## config.mk

```make
export PLATFORM = ihp-sg13g2
export DESIGN_NAME = rs_chien
export DESIGN_NICKNAME = d
export VERILOG_FILES = /design/src/rtl/rs_chien.sv
export SDC_FILE = /design/constraint.sdc
export NUM_CORES = 1
export LEC_CHECK = 0
export ABC_AREA = 1
export CELL_PAD_IN_SITES_DETAIL_PLACEMENT = 2
export CELL_PAD_IN_SITES_GLOBAL_PLACEMENT = 2
export CORE_ASPECT_RATIO = 0.6
export CORE_MARGIN = 25
export CORE_UTILIZATION = 31
export CTS_CLUSTER_DIAMETER = 40
export DETAILED_ROUTE_END_ITERATION = 16
export DONT_BUFFER_PORTS = 1
export GPL_TIMING_DRIVEN = 0
export PLACE_DENSITY = 0.68
export SKIP_LAST_GASP = 1
export SLEW_MARGIN = 20
export SYNTH_ARGS = -nofsm -noshare
export SYNTH_HDL_FRONTEND = slang
export SYNTH_SLANG_ARGS = --single-unit
```

## constraint.sdc

```tcl
create_clock -name aclk -period 4.2 [get_ports aclk]
set_input_delay 0.21 -clock aclk [delete_from_list [all_inputs] [get_ports aclk]]
set_output_delay 0.21 -clock aclk [all_outputs]
set_load 0.01 [all_outputs]
```

## src/rtl/rs_chien.sv

```systemverilog
// Chien search for the RS decoder: evaluates the error locator at every codeword
// position, one position per clock, and reports the roots found plus a failure flag.
package gf_pkg;
   localparam int SYMB_WIDTH = 8;
   localparam int SYMB_NUM   = 1 << SYMB_WIDTH;
   localparam int T_LEN      = 4;
   localparam int N_LEN      = 60;
   // Low byte of the primitive polynomial x^8+x^4+x^3+x^2+1
   localparam logic [SYMB_WIDTH-1:0] PRIM_POLY = 8'h1D;

   function automatic logic [SYMB_WIDTH-1:0] gf_mul(input logic [SYMB_WIDTH-1:0] a,
                                                    input logic [SYMB_WIDTH-1:0] b);
      logic [SYMB_WIDTH-1:0] acc;
      logic [SYMB_WIDTH-1:0] x;
      acc = '0;
      x   = a;
      for (int i = 0; i < SYMB_WIDTH; i++) begin
         if (b[i]) acc ^= x;
         x = x[SYMB_WIDTH-1] ? ({x[SYMB_WIDTH-2:0], 1'b0} ^ PRIM_POLY) : {x[SYMB_WIDTH-2:0], 1'b0};
      end
      return acc;
   endfunction

   function automatic logic [SYMB_WIDTH-1:0] gf_pow(input int e);
      logic [SYMB_WIDTH-1:0] r;
      r = SYMB_WIDTH'(1);
      for (int i = 0; i < e % (SYMB_NUM - 1); i++) r = gf_mul(r, SYMB_WIDTH'(2));
      return r;
   endfunction
endpackage

module rs_chien
   import gf_pkg::*;
(
   input  logic                                 aclk,
   input  logic                                 areset,
   input  logic [T_LEN:0][SYMB_WIDTH-1:0]       err_loc,
   input  logic                                 err_loc_vld,
   output logic                                 err_loc_rdy,
   output logic [T_LEN-1:0][SYMB_WIDTH-1:0]     error_positions,
   output logic [T_LEN-1:0]                     error_positions_vld,
   output logic                                 decode_fail,
   output logic                                 out_vld,
   input  logic                                 out_rdy
);
   localparam int PW = $clog2(N_LEN);
   localparam int CW = $clog2(T_LEN + 1);
   localparam logic [PW-1:0] P_LAST = PW'(N_LEN - 1);
   localparam logic [CW-1:0] T_MAX  = CW'(T_LEN);

   typedef enum logic [1:0] {IDLE, LOAD, SEARCH, DONE} state_t;

   state_t                              state_reg, state_next;
   logic [T_LEN:0][SYMB_WIDTH-1:0]      lambda_reg, lambda_next;
   logic [T_LEN:1][SYMB_WIDTH-1:0]      term_reg, term_next;
   logic [T_LEN:1][SYMB_WIDTH-1:0]      load_term, step_term;
   logic [CW-1:0]                       deg_reg, deg_next;
   logic [CW-1:0]                       cnt_reg, cnt_next;
   logic [PW-1:0]                       p_cnt_reg, p_cnt_next;
   logic                                overflow_reg, overflow_next;
   logic [T_LEN-1:0][SYMB_WIDTH-1:0]    pos_reg, pos_next;
   logic [T_LEN-1:0]                    pos_vld_reg, pos_vld_next;
   logic                                fail_reg, fail_next;
   logic [SYMB_WIDTH-1:0]               sum;

   // Term k starts at lambda_k*alpha^(-k(N_LEN-1)) so that step p evaluates at alpha^-(N_LEN-1-p)
   genvar gi;
   generate
      for (gi = 1; gi <= T_LEN; gi++) begin : g_term
         localparam logic [SYMB_WIDTH-1:0] LOAD_C = gf_pow(gi * (SYMB_NUM - N_LEN));
         localparam logic [SYMB_WIDTH-1:0] STEP_C = gf_pow(gi);
         assign load_term[gi] = gf_mul(lambda_reg[gi], LOAD_C);
         assign step_term[gi] = gf_mul(term_reg[gi], STEP_C);
      end
   endgenerate

   always_comb begin
      sum = lambda_reg[0];
      for (int k = 1; k <= T_LEN; k++) sum ^= term_reg[k];
   end

   always_comb begin
      state_next    = state_reg;
      lambda_next   = lambda_reg;
      term_next     = term_reg;
      deg_next      = deg_reg;
      cnt_next      = cnt_reg;
      p_cnt_next    = p_cnt_reg;
      overflow_next = overflow_reg;
      pos_next      = pos_reg;
      pos_vld_next  = pos_vld_reg;
      fail_next     = fail_reg;
      case (state_reg)
         IDLE: begin
            if (err_loc_vld) begin
               lambda_next = err_loc;
               cnt_next    = '0;
               state_next  = LOAD;
            end
         end
         LOAD: begin
            term_next     = load_term;
            deg_next      = '0;
            for (int k = 1; k <= T_LEN; k++)
               if (lambda_reg[k] != '0) deg_next = CW'(k);
            p_cnt_next    = '0;
            overflow_next = 1'b0;
            pos_next      = '0;
            pos_vld_next  = '0;
            fail_next     = 1'b0;
            state_next    = SEARCH;
         end
         SEARCH: begin
            if (sum == '0) begin
               if (cnt_reg < T_MAX) begin
                  for (int s = 0; s < T_LEN; s++) begin
                     if (cnt_reg == CW'(s)) begin
                        pos_next[s]     = SYMB_WIDTH'(p_cnt_reg);
                        pos_vld_next[s] = 1'b1;
                     end
                  end
                  cnt_next = cnt_reg + CW'(1);
               end else begin
                  overflow_next = 1'b1;
               end
            end
            term_next  = step_term;
            p_cnt_next = p_cnt_reg + PW'(1);
            if (p_cnt_reg == P_LAST) begin
               p_cnt_next = '0;
               fail_next  = (cnt_next != deg_reg) | overflow_next | (lambda_reg[0] == '0);
               state_next = DONE;
            end
         end
         DONE: begin
            if (out_rdy) state_next = IDLE;
         end
         default: state_next = IDLE;
      endcase
   end

   always_ff @(posedge aclk) begin
      if (areset) begin
         state_reg    <= IDLE;
         lambda_reg   <= '0;
         term_reg     <= '0;
         deg_reg      <= '0;
         cnt_reg      <= '0;
         p_cnt_reg    <= '0;
         overflow_reg <= 1'b0;
         pos_reg      <= '0;
         pos_vld_reg  <= '0;
         fail_reg     <= 1'b0;
      end else begin
         state_reg    <= state_next;
         lambda_reg   <= lambda_next;
         term_reg     <= term_next;
         deg_reg      <= deg_next;
         cnt_reg      <= cnt_next;
         p_cnt_reg    <= p_cnt_next;
         overflow_reg <= overflow_next;
         pos_reg      <= pos_next;
         pos_vld_reg  <= pos_vld_next;
         fail_reg     <= fail_next;
      end
   end

   assign err_loc_rdy         = (state_reg == IDLE);
   assign out_vld             = (state_reg == DONE);
   assign error_positions     = pos_reg;
   assign error_positions_vld = pos_vld_reg;
   assign decode_fail         = fail_reg;
endmodule

```

# Word level (Yosys, flattened, before mapping)
# Cells that the tools add are included.
totals:
  elab_cells: 187
  in_bits: 44
  out_inout_bits: 39
  ff_bits: 124
op_classes:
  add_sub_neg: 2
  reduce_logical: 18
  eq_ne: 17
  magnitude_cmp: 1
  n_mux: 72
  bitwise_logic: 54
op_table:
  columns: ["operator", "n"]
  rows:
  - ["$mux 5", 36]
  - ["$not 4->4", 36]
  - ["$pmux 32 s2", 2]
  - ["$xor 8x8->8", 16]
  - ["$mux 32", 2]
  - ["$mux 8", 4]
  - ["$reduce_bool 8->1", 4]
  - ["$mux 3", 7]
  - ["$logic_not 8->1", 2]
  - ["$ne 2x2->1 const B", 8]
  - ["$reduce_and 4->1", 4]
  - ["$pmux 6 s2", 1]
  - ["$mux 1", 9]
  - ["$mux 4", 2]
  - ["$pmux 2 s4", 1]
  - ["$pmux 4 s2", 1]
  - ["$add 6x1->6 const B", 1]
  - ["$eq 3x2->1 const B", 2]
  - ["$eq 6x6->1 const B", 1]
  - ["$mux 2", 3]
  - ["$mux 6", 1]
  - ["$pmux 3 s2", 1]
  - ["$reduce_and 2->1", 3]
  - ["$eq 2x2->1 const B", 2]
  - ["12 further kinds", 15]

# Longest topological paths before layout
# Gate-level depths: netlist of the first run.
logic_depth:
  depth_word: 16
  mapped_depth: 19
  depth_no_buf: 18

# Worst setup path after synthesis of the first run
# No wires, ideal clock.
synth_timing:
  kind: "flip-flop to flip-flop"
  start: "reg term_reg[7] in the netlist's numbering"
  end: "reg pos_reg (netlist bit error_positions[17])"
  path_buffers: 1
  setup_time_ns: 0.122
  synth_period_minus_slack_ns: 1.403
  stages_incl_launch_ff: 15
  t_required_ns: 4.078
  slack_ns: 2.797
  arrival_time_ns: 1.281
  cell_sequence: "dfrbpq_1 buf_8 xnor2_1 xnor2_1 nand2_2 nand2_2 nand2_2 nor2_2 nand3_1 nor3_2 nand2_2 nand2_2 inv_4 o21ai_1 a21oi_1"
synth_between:
  elab_chain_len: 7
synth_lines:
  columns: ["item", "line", "source"]
  rows:
  - ["start: declaration", "55", "logic [T_LEN:1][SYMB_WIDTH-1:0] term_reg, term_next;"]
  - ["start signal: assignment", "157", "term_reg <= term_next;"]
  - ["$xor 8x8->8 (4 in series)", "79", "for (int k = 1; k <= T_LEN; k++) sum ^= term_reg[k];"]
  - ["$logic_not 8->1", "114", "if (sum == '0) begin"]
  - ["$ne 2x2->1 (no line)", null, null]
  - ["$reduce_and 4->1 (no line)", null, null]
  - ["end signal: assignment", "162", "pos_reg <= pos_next;"]
  - ["end: declaration", "61", "logic [T_LEN-1:0][SYMB_WIDTH-1:0] pos_reg, pos_next;"]
# No other way between the ends.
# A chain may end at the register's enable or synchronous reset.

# Worst setup path after layout of the first run
layout_timing:
  start: "reg state_reg[0]"
  end: "reg deg_reg[0]"
layout_between:
  elab_chain_len: 1
layout_lines:
  columns: ["item", "line", "source"]
  rows:
  - ["start: declaration", "53", "state_t state_reg, state_next;"]
  - ["start signal: assignment", "155", "state_reg <= state_next;"]
  - ["$eq 2x1->1", "93", "case (state_reg)"]
  - ["end signal: assignment", "158", "deg_reg <= deg_next;"]
  - ["end: declaration", "57", "logic [CW-1:0] deg_reg, deg_next;"]
# No other way between the ends.

==> results.md, run 1 <==
- Status: finished, violations left
- Failing checks: max-fanout violations
- Final Hold Viols: 0
- Startpoint Class: flop
- Fin crit period: 2200 ps
- Port Buf Inserts: 0
- ANT cells: 0
- Post-CTS setup buffer count: 0
- Height of the die: 205 µm
- Power per cell area: between 200 and 300 nW/µm²
- Seq cells post-synth: 116
- Final Max Tran Viols: 0
- Overall power: 0.00455 W
- RSZ-0062 raised after global routing: false
- Crit path capture type: flop
- Drt wl/cell: around 34 µm
- Post-layout instance count excluding filler cells: approximately 1.1k
- Initial Util: 31.9%
- Post-Synthesis Cells: 846
- Largest net degree at the start of global routing: 17
- Core region area: ~40000 µm²
- GR Util All Layers: roughly 7.9%
- Gr ovfl total: 0
- Register area share after synthesis: a little under half
- Slew Limit Headroom: 72.9%
- Max-fanout violation count: 1
- Routability cong.: roughly 0.48
- Post-Route WL: roughly 38 mm
- Netlist cell types: 28
- Final setup fails: 0
- PnR worst setup slack: 2000 ps
- # nets final: 1138
- Leak pwr: 1510 nW
- Post-placement worst setup slack: 1980 ps
- F_max: 455 MHz
- Initial DRC Count: ~230
- CP max FO: 8
- Tap Count: 0
- Antenna-violating nets left: 0
- Cell Area, Synth: ~12000 µm²
- Clock slew at reported path FFs: 30 ps
- Syn-to-layout area delta: 27.0%
- Synth Area per Inst: 14.7 µm²
- CTS root buf: buf_8
- Crit path DAT: roughly 2400 ps
- Die area: around 63000 µm²
- MaxCap Viol Count: 0
- Final HPWL DP: 29.9 mm
- Vias in the first global route: about 7k
- Vias: 6186
- Htree depth: 5
- Clock Latency Late Sink: 380 ps
- TritonRoute pass-1 iters: 4
- Drt drc: 0
- VDD IR-drop max: 3.37 mV
- Routed vias/inst: between 5 and 6
- Final Util: approximately two fifths
- Placed Instances: 1003
- Worst-margin pin slew: approximately 680 ps
- CTS tree: done
- Largest register FFs: 40
- Top Ports: 83
- Setup_tns: 0 ps
- Period utilisation layout: 52.3%
- HP Class: in2reg
- Die X: 309 µm
- Synth warn: 1
- CTS Buf Count: 49
- Initial antenna violation count: 0
- Worst Path Required: ~4400 ps
- First-pass GRT wire length: roughly 55 mm
- Row count: 40
- Share of cells above drive strength 1: under 10%
- CP Class: reg2reg
- Clk sinks: around 120
- Longest Clk Path Bufs: 3
- Worst-case clock skew: 12.1 ps
synth_stat cells:
master,n,area share [%]
dfrbpq_1,116,46
nand2_1,111,6.5
a21oi_1,98,7.1
inv_1,94,4.1
o21ai_1,88,6.4
xnor2_1,82,9.5
buf_1,50,2.9
nand3_1,39,2.8
nor2_1,37,2.2
xor2_1,35,4.1
a22oi_1,18,1.6
a221oi_1,12,1.4
nand4_1,12,1.0
nand2_2,10,0.87
nand2b_1,10,0.73
nor3_1,5,0.36
buf_2,4,0.29
buf_8,4,0.76
nor4_1,4,0.35
a21o_1,3,0.31
inv_2,3,0.17
nor2_2,3,0.26
and2_1,2,0.15
nor3_2,2,0.26
inv_4,1,0.087
nor2b_1,1,0.073
tiehi,1,0.058
tielo,1,0.058
layout make-up:
| class | count | area [µm²] |
|---|---|---|
| clock buffer | 49 | 1500 |
| inverter | 98 | 544 |
| buffer | 58 | 494 |
| multi-input combinational | 572 | 5730 |
| tie | 124 | 900 |
| timing repair buffer | 75 | 907 |
| sequential | 116 | 5680 |
| fill | 2644 | 23200 |
| clock inverter | 12 | 65.3 |
timing repair:
action,4_1_cts,5_1_grt
endpoints found under the hold margin,41,0
resized for setup,0,0
hold buffers,40,0
critical path, cell delays in order, from the launching register on:
cell and delay [ps]:
dfrbpq_1 170, buf_1 120, inv_1 70, nor2_1 110, buf_1 180, buf_1 280
inv_1 220, nor4_1 590, and2_1 220, nand2_1 60, o21ai_1 40
power breakdown:
group / internal [W] / switching [W]
registers: 0.00169 / 0.000102
clock network: 0.00114 / 0.000470
logic: 0.000443 / 0.000706
path summary, 6_finish.rpt:
check	from	end	slack, ps	cells past startpoint
setup reg to reg	state_reg[0]	deg_reg[0]	2000	10
setup / recovery	state_reg[0]	deg_reg[0]	2000	10
hold / removal	err_loc[10]	lambda_reg[10]	10	2
hold reg to reg	lambda_reg[24]	lambda_reg[24]	320	2
per-stage QoR:
| step | hold slack, ps | cell area [µm²] |
|---|---|---|
| 5_1_grt | 7.75 | 15800 |
| 2_1_floorplan | 283 | 13400 |
| 3_5_place_dp | 313 | 13600 |
| 3_3_place_gp | 313 | 13400 |
| 4_1_cts | 4.35 | 15800 |
| 6_report | 14.7 | 15800 |
cell usage in the layout, fill, tap and decap left out, types with 16 or more instances in the layout:
cell / instances
a21oi_1: 98
a22oi_1: 18
buf_1: 85
buf_16: 16
buf_8: 37
dfrbpq_1: 116
dlygate4sd3_1: 40
inv_1: 106
nand2_1: 111
nand3_1: 39
nor2_1: 37
o21ai_1: 88
tiehi: 116
xnor2_1: 82
xor2_1: 35
routing by layer:
| layer | track usage (%) | vias up | wire length [µm] |
|---|---|---|---|
| Metal1 | - | 3249 | - |
| Metal2 | 16.6 | 2888 | 17700 |
| Metal3 | 15.2 | 47 | 19600 |
| Metal4 | 0 | 2 | 274 |
| Metal5 | 0 | - | 45 |
logic make-up after synthesis:
kind of cell,share of synthesized area [%]
DFF,45.6
and+or+nand+nor,15.6
other,0.116
xor gates and xnor gates,13.6
buffers and inverters,8.32
AOI/OAI and AO/OA,16.8
(Power assumes the default switching activity.)
==> run 2: changes to the inputs <==
==> constraint.sdc (replaced) <==
create_clock -name aclk -period 2.05 [get_ports aclk]
set_input_delay 0.1025 -clock aclk [delete_from_list [all_inputs] [get_ports aclk]]
set_output_delay 0.1025 -clock aclk [all_outputs]
set_load 0.01 [all_outputs]
==> results.md, run 2 (synthesis gave the netlist of run 1 again) <==
- Die area: around 63000 µm²
- First-pass GRT wire length: 55.2 mm
- Worst path buffer plus inverter count: 7
- TritonRoute pass-1 iters: 4
- Failing checks: max-fanout violations
- Slowest cell on the critical path: buf_2
- Final Hold Viols: 0
- Antenna-violating nets left: 0
- Final Util: 40.8%
- Final Max Tran Viols: 0
- GR Util All Layers: 7.95%
- Worst-case clock skew: 13.0 ps
- Height of the die: about 200 µm
- Leak pwr: around 1500 nW
- Port Buf Inserts: 0
- Largest register FFs: 40
- MaxCap Viol Count: 0
- Post-Route WL: 37.7 mm
- CTS root buf: buf_8
- Core region area: 39000 µm²
- Tap Count: 0
- Post-placement worst setup slack: -168 ps
- Syn-to-layout area delta: 27.8%
- Slew Limit Headroom: ~85%
- Crit path capture type: flop
- Drt drc: 0
- Hold Crit Start: areset
- Share of cells above drive strength 1: 7.39%
- Die X: just over 300 µm
- Vias: just over 6k
- F_max: 545 MHz
- CP peak stage delay: roughly 210 ps
- Critical-path cell list: buf_1 -> inv_1 -> nor2_1 -> buf_1 -> buf_2 -> inv_1 -> buf_1 -> buf_1 -> a21oi_1 -> o21ai_1 -> a21oi_1
- Gr ovfl total: 0
- ANT cells: 0
- CTS tree: done
- Commonest cells after routing, fill and taps aside: dfrbpq_1, tiehi, nand2_1
- Power per cell area: 585 nW/µm²
- # nets final: 1144
- FF-to-FF setup slack: 210 ps
- Setup_tns: 0 ps
- Longest Clk Path Bufs: 3
- PnR worst setup slack: 214 ps
- Clock Latency Late Sink: around 380 ps
- Critical path's most frequent cell: buf_1
- Design area: 15900 µm²
- Top Ports: 83
- Drt wl/cell: 34.0 µm
- Vias in the first global route: 7045
- R2R Path Start: state_reg[0]
- Worst Path Required: approximately 2300 ps
- Initial DRC Count: 203
- Clk sinks: 116
- Largest net degree at the start of global routing: 17
- Top cell family by delay on the critical path: buffers and inverters
- Period utilisation layout: roughly nine tenths
- Final setup fails: 0
- Worst reg2reg path depth: 11
- R2R Path End: term_reg[10]
- Hold slack: 73.6 ps
- Status: finished, violations left
- Clock slew at reported path FFs: 30 ps
- Fin crit period: 1840 ps
- Initial Util: 31.9%
- Final HPWL DP: 29.9 mm
- CTS Buf Count: 49
- Worst-margin pin slew: between 300 and 400 ps
- WHS Path Cells: 4
- Worst path depth: 11
- CP Class: reg2reg
- Hold path endpoint: term_reg[21]
- RSZ-0062 raised after global routing: false
- HP Class: in2reg
- Htree depth: 5
- CP max FO: 8
- Initial antenna violation count: 0
- Dpl cell area: 13600 µm²
- Row count: 40
- Routed vias/inst: 5.55
- Max-fanout violation count: 1
- VDD IR-drop max: around 6.3 mV
- Crit path DAT: 2080 ps
- Startpoint Class: flop
- Routability cong.: 0.484
-- run 2: cell types whose count changed in the layout (fill, tap and decap cells not counted) --
cell | before | now
buf_4 | 0 | 2
dlygate4sd3_1 | 40 | 43
nor4_2 | 0 | 1
buf_1 | 85 | 83
nor4_1 | 4 | 3
buf_2 | 4 | 7
-- run 2: repair_timing --
item / in CTS / in global routing
resized for setup: 1 / 3
hold endpoints to repair: 44 / 0
hold buffers: 43 / 0
setup endpoints to repair: 2 / 33
setup buffers: 0 / 3
pin swaps: 0 / 1
-- run 2: final cells by class --
class / count / area [µm²]
Buffer: 58 / 494
Clock buffer: 49 / 1500
Clock inverter: 12 / 65.3
Fill cell: 2632 / 23100
Inverter: 98 / 544
Multi-Input combinational cell: 572 / 5740
Sequential cell: 116 / 5680
Tie cell: 124 / 900
Timing Repair Buffer: 81 / 998
-- run 2: layer usage --
| layer | vias up | GRT usage [%] | part of all wire (%) | wire [µm] |
|---|---|---|---|---|
| Metal2 | 2845 | 16.6 | 47 | 17600 |
| Metal1 | 3259 | - | - | - |
| Metal3 | 62 | 15.2 | 52 | 19700 |
| Metal5 | - | 0 | 0 | 0 |
| Metal4 | 0 | 0 | 1.0 | 393 |
-- run 2: how the worst max path moves through the flow --
stage                             from                   to  slack (ps)
after floorplan            term_reg[7]  error_positions[17]         650
after global placement    state_reg[0]           deg_reg[0]         -50
after detailed placement  state_reg[0]           deg_reg[0]        -170
after CTS                 state_reg[0]         term_reg[10]          -5
after global routing      term_reg[29]  error_positions[17]           4
final                     state_reg[0]         term_reg[10]         210
-- run 2: stage by stage --
| stage | total power [W] | instances |
|---|---|---|
| after floorplan | 0.00524 | 968 |
| after global placement | 0.00584 | 968 |
| after detailed placement | 0.00596 | 1003 |
| after CTS | 0.00934 | 1107 |
| after global routing | 0.00981 | 1110 |
| final | 0.00932 | 1110 |
-- run 2: where the power goes --
| part | switching [W] | internal (W) |
|---|---|---|
| Sequential | 0.000210 | 0.00346 |
| Combinational | 0.00144 | 0.000918 |
| Clock | 0.000963 | 0.00233 |
-- run 2: worst reg2reg max path: stages, from the launching register on --
cell and delay (ps):
dfrbpq_1 170, buf_1 120, inv_1 70, nor2_1 110, buf_1 180, buf_2 210, inv_1 170, buf_1 190
buf_1 200, a21oi_1 130, o21ai_1 80, a21oi_1 80
